--- src/rtl/retention_power_sequencer.sv ---
// retention_power_sequencer: retention save/restore power-domain sequencer; define RET_SEQ_TIMEOUT_EN for pwr_ack timeout with sticky err
module retention_power_sequencer #(
  parameter int SETTLE_CYC = 2,
  parameter int ACK_TIMEOUT = 16
) (
  input  logic clk,
  input  logic rst,
  input  logic sleep_req,
  input  logic wake_req,
  input  logic pwr_ack,
  output logic save,
  output logic restore,
  output logic iso_en,
  output logic clk_en,
  output logic dom_rst_n,
  output logic pwr_en,
  output logic sleeping,
  output logic busy,
  output logic err
);
  typedef enum logic [3:0] {
    RUN, SAVE, ISO_ON, CLK_OFF, RST_ON, PWR_OFF, SLEEP,
    PWR_ON, RST_OFF, CLK_ON, RESTORE, ISO_OFF
  } state_t;
  state_t state, nxt;
  logic [7:0] cnt;
  logic done, tmo;
  assign done = cnt == 8'd0;
  always_comb begin
    nxt = state;
    case (state)
      RUN:     nxt = sleep_req ? SAVE : RUN;
      SAVE:    nxt = ISO_ON;
      ISO_ON:  nxt = done ? CLK_OFF : ISO_ON;
      CLK_OFF: nxt = done ? RST_ON : CLK_OFF;
      RST_ON:  nxt = done ? PWR_OFF : RST_ON;
      PWR_OFF: nxt = !pwr_ack ? SLEEP : tmo ? PWR_ON : PWR_OFF;
      SLEEP:   nxt = wake_req ? PWR_ON : SLEEP;
      PWR_ON:  nxt = pwr_ack ? RST_OFF : PWR_ON;
      RST_OFF: nxt = done ? CLK_ON : RST_OFF;
      CLK_ON:  nxt = done ? RESTORE : CLK_ON;
      RESTORE: nxt = ISO_OFF;
      ISO_OFF: nxt = done ? RUN : ISO_OFF;
      default: nxt = RUN;
    endcase
  end
  always_ff @(posedge clk)
    if (rst) begin
      state <= RUN;
      cnt <= '0;
    end else begin
      state <= nxt;
      cnt <= (nxt != state) ? 8'(SETTLE_CYC - 1) : done ? cnt : cnt - 8'd1;
    end
  assign save      = state == SAVE;
  assign restore   = state == RESTORE;
  assign iso_en    = !(state inside {RUN, SAVE, ISO_OFF});
  assign clk_en    = !(state inside {CLK_OFF, RST_ON, PWR_OFF, SLEEP, PWR_ON, RST_OFF});
  assign dom_rst_n = !(state inside {RST_ON, PWR_OFF, SLEEP, PWR_ON});
  assign pwr_en    = !(state inside {PWR_OFF, SLEEP});
  assign sleeping  = state == SLEEP;
  assign busy      = !(state inside {RUN, SLEEP});
`ifdef RET_SEQ_TIMEOUT_EN
  logic [15:0] tcnt;
  logic waiting, err_q;
  assign waiting = (state == PWR_OFF && pwr_ack) || (state == PWR_ON && !pwr_ack);
  assign tmo = waiting && tcnt == 16'(ACK_TIMEOUT - 1);
  always_ff @(posedge clk)
    if (rst) begin
      tcnt <= '0;
      err_q <= 1'b0;
    end else begin
      tcnt <= (nxt != state) ? '0 : tcnt + 16'(waiting && !tmo);
      err_q <= err_q || tmo;
    end
  assign err = err_q;
`else
  assign tmo = ACK_TIMEOUT < 1;
  assign err = 1'b0;
`endif
endmodule

--- config.mk ---
export PLATFORM = asap7
export DESIGN_NAME = retention_power_sequencer
export DESIGN_NICKNAME = d
export VERILOG_FILES = /design/src/rtl/retention_power_sequencer.sv
export SDC_FILE = /design/constraint.sdc
export NUM_CORES = 1
export LEC_CHECK = 0
export BUFFER_PORTS_ARGS = -buffer_cell BUFx4_ASAP7_75t_R
export CORE_MARGIN = 1.2
export CORE_UTILIZATION = 34
export CORNER = TC
export DETAILED_ROUTE_END_ITERATION = 16
export PLACE_DENSITY = 0.51
export SYNTH_ARGS = -nofsm -noshare
export SYNTH_HDL_FRONTEND = slang
export SYNTH_SLANG_ARGS = --single-unit
--- constraint.sdc ---
# times in ps, capacitances in fF
create_clock -name clk -period 360 [get_ports clk]
set_input_delay 18 -clock clk [delete_from_list [all_inputs] [get_ports clk]]
set_output_delay 18 -clock clk [all_outputs]
set_load 2 [all_outputs]
* Word-level counts from Yosys, hierarchy flattened
Index checks and enable logic that the tools add are counted.
** Operators by class
- Muxes and demuxes :: 13
- Equal/unequal tests :: 13
- Reductions and logical operators :: 13
- Add/subtract/negate cells :: 1
** Operators with widths (count)
- 4-bit one-hot mux with 12 select lines :: 1
- 4-bit by 3-bit == test with 1-bit output, second input constant :: 4
- 4-bit == test, second input constant :: 4
- 4-bit by 2-bit == test with 1-bit output, second input constant :: 2
- 8-bit logical NOT :: 1
- 4-bit 2-to-1 mux :: 2
- 8-bit by 1-bit subtractor with 8-bit output, second input constant :: 1
- 1-bit 2-to-1 mux :: 7
- 6-bit nonzero test :: 1
- 1-bit logical NOT :: 5
- 4-bit by 1-bit == test with 1-bit output, second input constant :: 1
- 4-bit logical NOT :: 1
- 2-bit 2-to-1 mux :: 2
- 4-bit inequality test :: 1
- 2-bit nonzero test :: 2
- 4-bit nonzero test :: 1
- 3-bit 2-to-1 mux :: 1
- 3-bit nonzero test :: 1
- 2-bit by 1-bit inequality test with 1-bit output, second input constant :: 1
- 2-bit OR reduction :: 1
** Word-level totals
- Register bits :: 12
- Output and inout bits :: 9
- Input bits :: 5
- Word-level logic and storage cells :: 43

* Depth between registers and ports, before layout
Gate-level depths: netlist of run 1.
- Word-level depth :: 5
- Mapped depth :: 7
- Depth with buffers taken out :: 5

* Worst setup path before layout of run 1
OpenSTA, ideal clock, no wires.
- Path type :: register to register
- Start :: reg state[1]
- End :: reg cnt[7]
- Data required time :: 339.4 ps
- Setup slack :: 91.5 ps
- Cell stages (with the launch flop) :: 7
- Period minus slack after synthesis :: 268.5 ps
- Setup time :: 20.6 ps
- Arrival :: 247.9 ps
- Cells stage by stage :: DFFHQNx1 > BUFx12f > NOR2x2 > OA211x2 > OA31x2 > AOI21x1 > AND5x2
** On the way
- Word-level cells in the longest chain between the ends :: 4
- Elaborated cells between the ends (all ways) :: 15
** RTL lines
- start: declaration :: line 25 : state_t state, nxt;
- start signal: assignment :: line 52 : state <= nxt;
- 4-bit == test, or another cell as far along :: line 31 : case (state)
- 4-bit one-hot mux with 12 select lines :: line 31
- 4-bit inequality test (*) :: line 53 : cnt <= (nxt != state) ? 8'(SETTLE_CYC - 1) : done ? cnt : cnt - 8'd1;
- 2-bit OR reduction (no line) (*)
- end signal: assignment :: line 53
- end: declaration :: line 26 : logic [7:0] cnt;
Mark *: on every way between the ends. The rest lies on a longest branch, timed or not.
A chain may end at the register's enable or synchronous reset.

* Worst setup path in the final report of run 1
Ends and elaborated chain as after synthesis.

==> flow_metrics.py, run 1 <==
metrics = {
    "cells_and_area": {
        "final_cell_area_um2": 15.92,
        "fin_cells": 167,
        "syn_to_final_growth_pct": 18.31,
        "antennaDiodeCount": 0,
        "filler_cell_count": 208,
        "final_nets": 130,
        "drive_above_1_share_pct": 44.72,
    },
    "placement": {
        "dp.cells": 163,
        "gp_congestion": 0.4882,
        "portBuffers": 12,
        "hpwl_um": 197,
        "dpl_cell_area_um2": 15.63,
    },
    "yosys": {
        "synth_top_area_cell": "DFFHQNx1",
        "synthXorXnorAreaFrac_pct": 8.342,
        "synth.most_common_cell": "DFFHQNx1",
        "synth_common_cells": "DFFHQNx1, AND3x1, AND2x2, NAND2x1, OA21x2",
        "synth_comb_area_leader": "simple AND/OR/NAND/NOR gates",
        "synth_warnings": 1,
        "seq_area_frac_synth_pct": 26.00,
        "async_reset_ff_share_pct": 0,
        "synthTopCellsByArea": "DFFHQNx1, XNOR2x2, AND3x1",
        "ys_ff_latch": 12,
        "synthFlopType": "DFFHQNx1",
        "syn_nets": 113,
        "ys_types": 29,
        "syn_area_um2": 13.46,
        "yosys.area_share.simple_pct": 37.92,
        "yosysTopAreaCellShare_pct": 26.00,
        "synthAdderAreaFrac_pct": 0,
        "avgSynthCellArea_um2": 0.1246,
        "synth_compound_area_share_pct": 19.72,
        "synth_cells": 108,
    },
    "die": {
        "core_area_um2": 36.89,
        "io_pins": 14,
        "dieArea_um2": 75.53,
        "rows": 22,
        "die_h_um": 8.691,
        "die_x_um": 8.691,
        "start_util_pct": 36.48,
    },
    "drt": {
        "wl_m3_um": 115,
        "via_per_inst": 6.186,
        "top_layer_used": "M5",
        "dr.pass1.iters": 3,
        "wl_per_cell_um": 1.539,
        "wl_m2_um": 111,
        "vias": 1033,
        "drtIter0Drc": 31,
        "wl_m4_um": 25,
        "ant_nets": 0,
        "drc": 0,
        "wl_um": 257,
    },
    "grt": {
        "grtUsageTotal_pct": 4.409,
        "grt_pass1_wl_um": 450,
        "grt_pass1_vias": 995,
        "overflow": 0,
        "grt_max_degree": 14,
    },
    "setup_path": {
        "crit_family": "flip-flops",
        "cp_slowest_cell": "DFFHQNx1",
        "end_kind": "register",
        "crit_buf_inv": 0,
        "cp.required_ps": 389,
        "worst_path_largest_cell_delay_ps": 100,
        "worst-path-max-fanout": 11,
        "path_cells": "XNOR2x2, AND4x1, OA31x2, AOI21x1, AND5x2",
        "arrival_ps": 327,
        "crit_type": "register to register",
        "cp-start-kind": "register",
    },
    "clock_network": {
        "clock_latency_ps": 40,
        "clkTransAtPathRegs_ps": 20,
        "cts-root-buf": "BUFx2",
        "cts_tree": "built",
        "h-tree-depth": 1,
        "clock_sinks": 12,
        "numCtsBuffers": 3,
        "post-cts-setup-buffers": 0,
        "cts_resized": 0,
        "cts_hold_buf": 1,
        "cts_buffer_depth": 2,
    },
    "run_status": {
        "outcome": "finished, final reports clean",
    },
    "timing": {
        "tightestPinTransition_ps": 112.6,
        "rsz0062_at_grt": "false",
        "fmax_mhz": 3353,
        "clock_skew_ps": 2.886,
        "slew_violations": 0,
        "finalHoldViolCount": 0,
        "fin_crit_ps": 298.3,
        "worst_slew_margin_rel_pct": 64.81,
        "fin_setup_tns_ps": 0,
        "fin_crit_sh_pct": 82.85,
        "setup_viol": 0,
    },
    "hold_path": {
        "hp-class": "primary input to register",
    },
    "power": {
        "power_leakage_nw": 14.54,
        "vdd_ir_drop_max_uv": 3778,
        "pwr_density_cell_nw_per_um2": 18630,
    },
    "run": {
        "drv_cap": 0,
    },
}
==> registers in the layout, indices dropped and copies added, names as in the netlist <==
register and flops:
cnt 8, state 4
==> layout make-up <==
| type | instances | area (um2) | area share, % |
|---|---|---|---|
| Sequential cell | 12 | 3.499 | 21.98 |
| Inverter | 6 | 0.2624 | 1.648 |
| Clock buffer | 3 | 0.2187 | 1.374 |
| Tie cell | 1 | 0.04374 | 0.2747 |
| Timing Repair Buffer | 18 | 1.735 | 10.90 |
| Tap cell | 44 | 1.283 | 8.059 |
| Multi-Input combinational cell | 83 | 8.879 | 55.77 |
==> placed cells by master (no fill, tap or decap), types with 2 or more instances in the layout <==
| cell | n |
|---|---|
| AND2x2 | 8 |
| AO21x1 | 5 |
| BUFx2 | 4 |
| AO32x1 | 2 |
| NOR2x1 | 5 |
| OA21x2 | 7 |
| BUFx4 | 12 |
| AND4x2 | 4 |
| OA211x2 | 3 |
| AND3x1 | 9 |
| OR3x1 | 6 |
| OR2x2 | 2 |
| NAND2x1 | 8 |
| AND4x1 | 6 |
| XNOR2x2 | 6 |
| AOI21x1 | 5 |
| DFFHQNx1 | 12 |
| INVx1 | 6 |
| BUFx3 | 5 |
==> worst paths after layout <==
kind,start,to,slack [ps],cells after the start
min,rst,state[3],8,3
max reg2reg,state[1],cnt[7],62,5
min reg2reg,cnt[7],cnt[7],70,2
max,state[1],cnt[7],62,5
==> through the flow <==
| stage | util (%) | worst slack (ps) | hold WS [ps] | total power, mW |
|---|---|---|---|---|
| 2_1_floorplan | - | 91.51 | 12.71 | 0.2564 |
| 3_3_place_gp | 42.37 | 63.32 | 37.90 | 0.2779 |
| 3_5_place_dp | 42.37 | 60.49 | 38.31 | 0.2776 |
| 4_1_cts | 43.16 | 62.53 | 6.370 | 0.2982 |
| 5_1_grt | 43.16 | 51.88 | 5.622 | 0.3100 |
| 6_report | 43.16 | 61.73 | 7.696 | 0.2966 |
==> worst min-delay path, cell delays in order <==
cell and delay (ps):
BUFx2 13, BUFx4 23, AOI21x1 8
==> cell families after synthesis <==
family,count (synthesis)
AND/OR/NAND/NOR,52
AO/OA/AOI/OAI,24
flip-flops,12
buffers and inverters,12
XOR/XNOR,7
other,1
==> per-layer routing <==
layer	track usage, %	vias to the layer above
M7	0	-
M6	0	0
M3	8.220	64
M2	10.35	547
M4	1.985	9
M5	0.8934	0
M1	-	413
==> where the power goes <==
| part | total [mW] | switching (mW) | internal, mW |
|---|---|---|---|
| clock network | 0.0206 | 0.0120 | 0.00861 |
| registers | 0.0846 | 0.0183 | 0.0663 |
| logic | 0.191 | 0.0844 | 0.107 |
| total | 0.297 | 0.115 | 0.182 |
No activity file was read; power rests on OpenSTA's default activity.
==> run 2, diff against run 1 <==
==> constraint.sdc (replaced) <==
# times in ps, capacitances in fF
create_clock -name clk -period 310 [get_ports clk]
set_input_delay 15.5 -clock clk [delete_from_list [all_inputs] [get_ports clk]]
set_output_delay 15.5 -clock clk [all_outputs]
set_load 2 [all_outputs]
==> run 2 against run 1 <==
Count of clock-buffer cells in the layout grew 1. Sequential cell count unchanged. Clock skew is 0.29 ps lower. Critical path depth up 1. Final cell count up 1.8%. Via count is 5.7% lower. Largest cell class unchanged. Highest routed layer unchanged.
==> flow_metrics.py, run 2 (synthesis results as in run 1) <==
metrics = {
    "power": {
        "vdd_ir_drop_max_uv": 5358,
        "pwr_density_cell_nw_per_um2": 21680,
        "power_leakage_nw": 15.39,
    },
    "setup_path": {
        "worstReg2RegEnd": "cnt[7]",
        "arrival_ps": 310,
        "end_kind": "register",
        "rrSetupSlack_ps": 30,
        "cp_slowest_cell": "DFFHQNx1",
        "worst_path_largest_cell_delay_ps": 56,
        "path_cells": "BUFx6f, XNOR2x2, AND4x1, NOR3x1, AOI21x1, AND5x2",
        "worst-path-max-fanout": 14,
        "crit_buf_inv": 1,
        "cp.required_ps": 339,
        "timing.rr.start": "state[1]",
        "crit_family": "simple AND/OR/NAND/NOR gates",
        "reg2reg_depth": 6,
        "cp-start-kind": "register",
        "crit_type": "register to register",
    },
    "timing": {
        "tightestPinTransition_ps": 85.61,
        "fmax_mhz": 3569,
        "setup_viol": 0,
        "fin_setup_tns_ps": 0,
        "rsz0062_at_grt": "false",
        "worst_slew_margin_rel_pct": 73.25,
        "clock_skew_ps": 2.594,
        "finalHoldViolCount": 0,
        "fin_crit_sh_pct": 90.38,
        "slew_violations": 0,
        "fin_crit_ps": 280.2,
    },
    "placement": {
        "hpwl_um": 200.3,
        "portBuffers": 12,
        "dp.cells": 165,
        "gp_congestion": 0.4854,
    },
    "clock_network": {
        "clkTransAtPathRegs_ps": 23,
        "cts_resized": 0,
        "numCtsBuffers": 3,
        "cts-root-buf": "BUFx2",
        "h-tree-depth": 1,
        "post-cts-setup-buffers": 0,
        "clock_sinks": 12,
        "cts_hold_buf": 1,
        "cts_tree": "built",
        "cts_buffer_depth": 2,
        "clock_latency_ps": 41,
    },
    "drt": {
        "ant_nets": 0,
        "via_per_inst": 5.729,
        "drtIter0Drc": 30,
        "wl_um": 253,
        "drc": 0,
        "wl_per_cell_um": 1.488,
        "vias": 974,
        "dr.pass1.iters": 2,
    },
    "cells_and_area": {
        "antennaDiodeCount": 0,
        "final_nets": 132,
        "drive_above_1_share_pct": 46.03,
        "filler_cell_count": 202,
        "largestRegisters": "cnt (8), state (4)",
        "largest_reg_flops": 8,
        "top_register": "cnt",
        "fin_cells": 170,
        "layout_common_cells": "DFFHQNx1, BUFx4, AND3x1",
        "syn_to_final_growth_pct": 21.35,
    },
    "hold_path": {
        "min_path_cells": 3,
        "hp-class": "primary input to register",
        "hold_end": "state[1]",
        "worstHoldStart": "rst",
    },
    "die": {
        "rows": 22,
        "die_h_um": 8.691,
        "start_util_pct": 36.48,
        "dieArea_um2": 75.53,
        "io_pins": 14,
        "core_area_um2": 36.89,
        "die_x_um": 8.691,
    },
    "run": {
        "drv_cap": 0,
    },
    "grt": {
        "grt_pass1_wl_um": 428,
        "overflow": 0,
        "grtUsageTotal_pct": 4.391,
        "grt_max_degree": 15,
        "grt_pass1_vias": 960,
    },
    "run_status": {
        "outcome": "finished, final reports clean",
    },
}
[run 2: changes by cell type in the layout (fill, tap and decap cells not counted)]
cell and delta:
BUFx6f +2, BUFx4f +1
[run 2: area by class of cell]
| class | count | area (um2) | share of cell area [%] |
|---|---|---|---|
| tie cells | 1 | 0.04374 | 0.2679 |
| clock buffers | 4 | 0.3353 | 2.054 |
| well taps | 44 | 1.283 | 7.857 |
| multi-input cells | 83 | 8.879 | 54.38 |
| inverters | 6 | 0.2624 | 1.607 |
| flip-flops and latches | 12 | 3.499 | 21.43 |
| repair buffers | 20 | 2.027 | 12.41 |
[run 2: worst reg2reg max path: stages (launching register included)]
cell      delay, ps
DFFHQNx1         56
BUFx6f           28
XNOR2x2          36
AND4x1           43
NOR3x1           25
AOI21x1          33
AND5x2           47
[run 2: stage by stage]
step                      worst slack [ps]  util [%]  power, mW  area, um2  hold WS (ps)
final                                29.83     44.27     0.3540      16.33         4.181
after global routing                 22.35     44.27     0.3696      16.33         1.579
after CTS                            30.23     44.27     0.3562      16.33         2.797
after detailed placement             29.60     43.16     0.3252      15.92         35.90
after global placement               32.85     43.16     0.3253      15.92         36.22
after floorplan                      41.51         -     0.2977      13.46         10.21
[run 2: where the power goes]
group / switching (mW) / internal [mW]
Clock: 0.0156 / 0.0158
Combinational: 0.100 / 0.127
Sequential: 0.0189 / 0.0768
[run 2: metal layers]
metal / track usage [%] / wire length [um] / up-vias
M5: 1.117 / 5 / 0
M7: 0 / 0 / -
M6: 0 / 0 / 0
M2: 9.877 / 110 / 511
M1: - / - / 418
M4: 2.146 / 16 / 9
M3: 8.261 / 120 / 36
[run 2: worst max-delay path by stage]
stage,startpoint,end,slack (ps),cells after the start
after CTS,state[1],cnt[7],30,6
after global routing,state[1],cnt[7],22,6
final,state[1],cnt[7],30,6
after floorplan,state[1],cnt[7],42,6
after global placement,state[1],cnt[7],33,6
after detailed placement,state[1],cnt[7],30,6
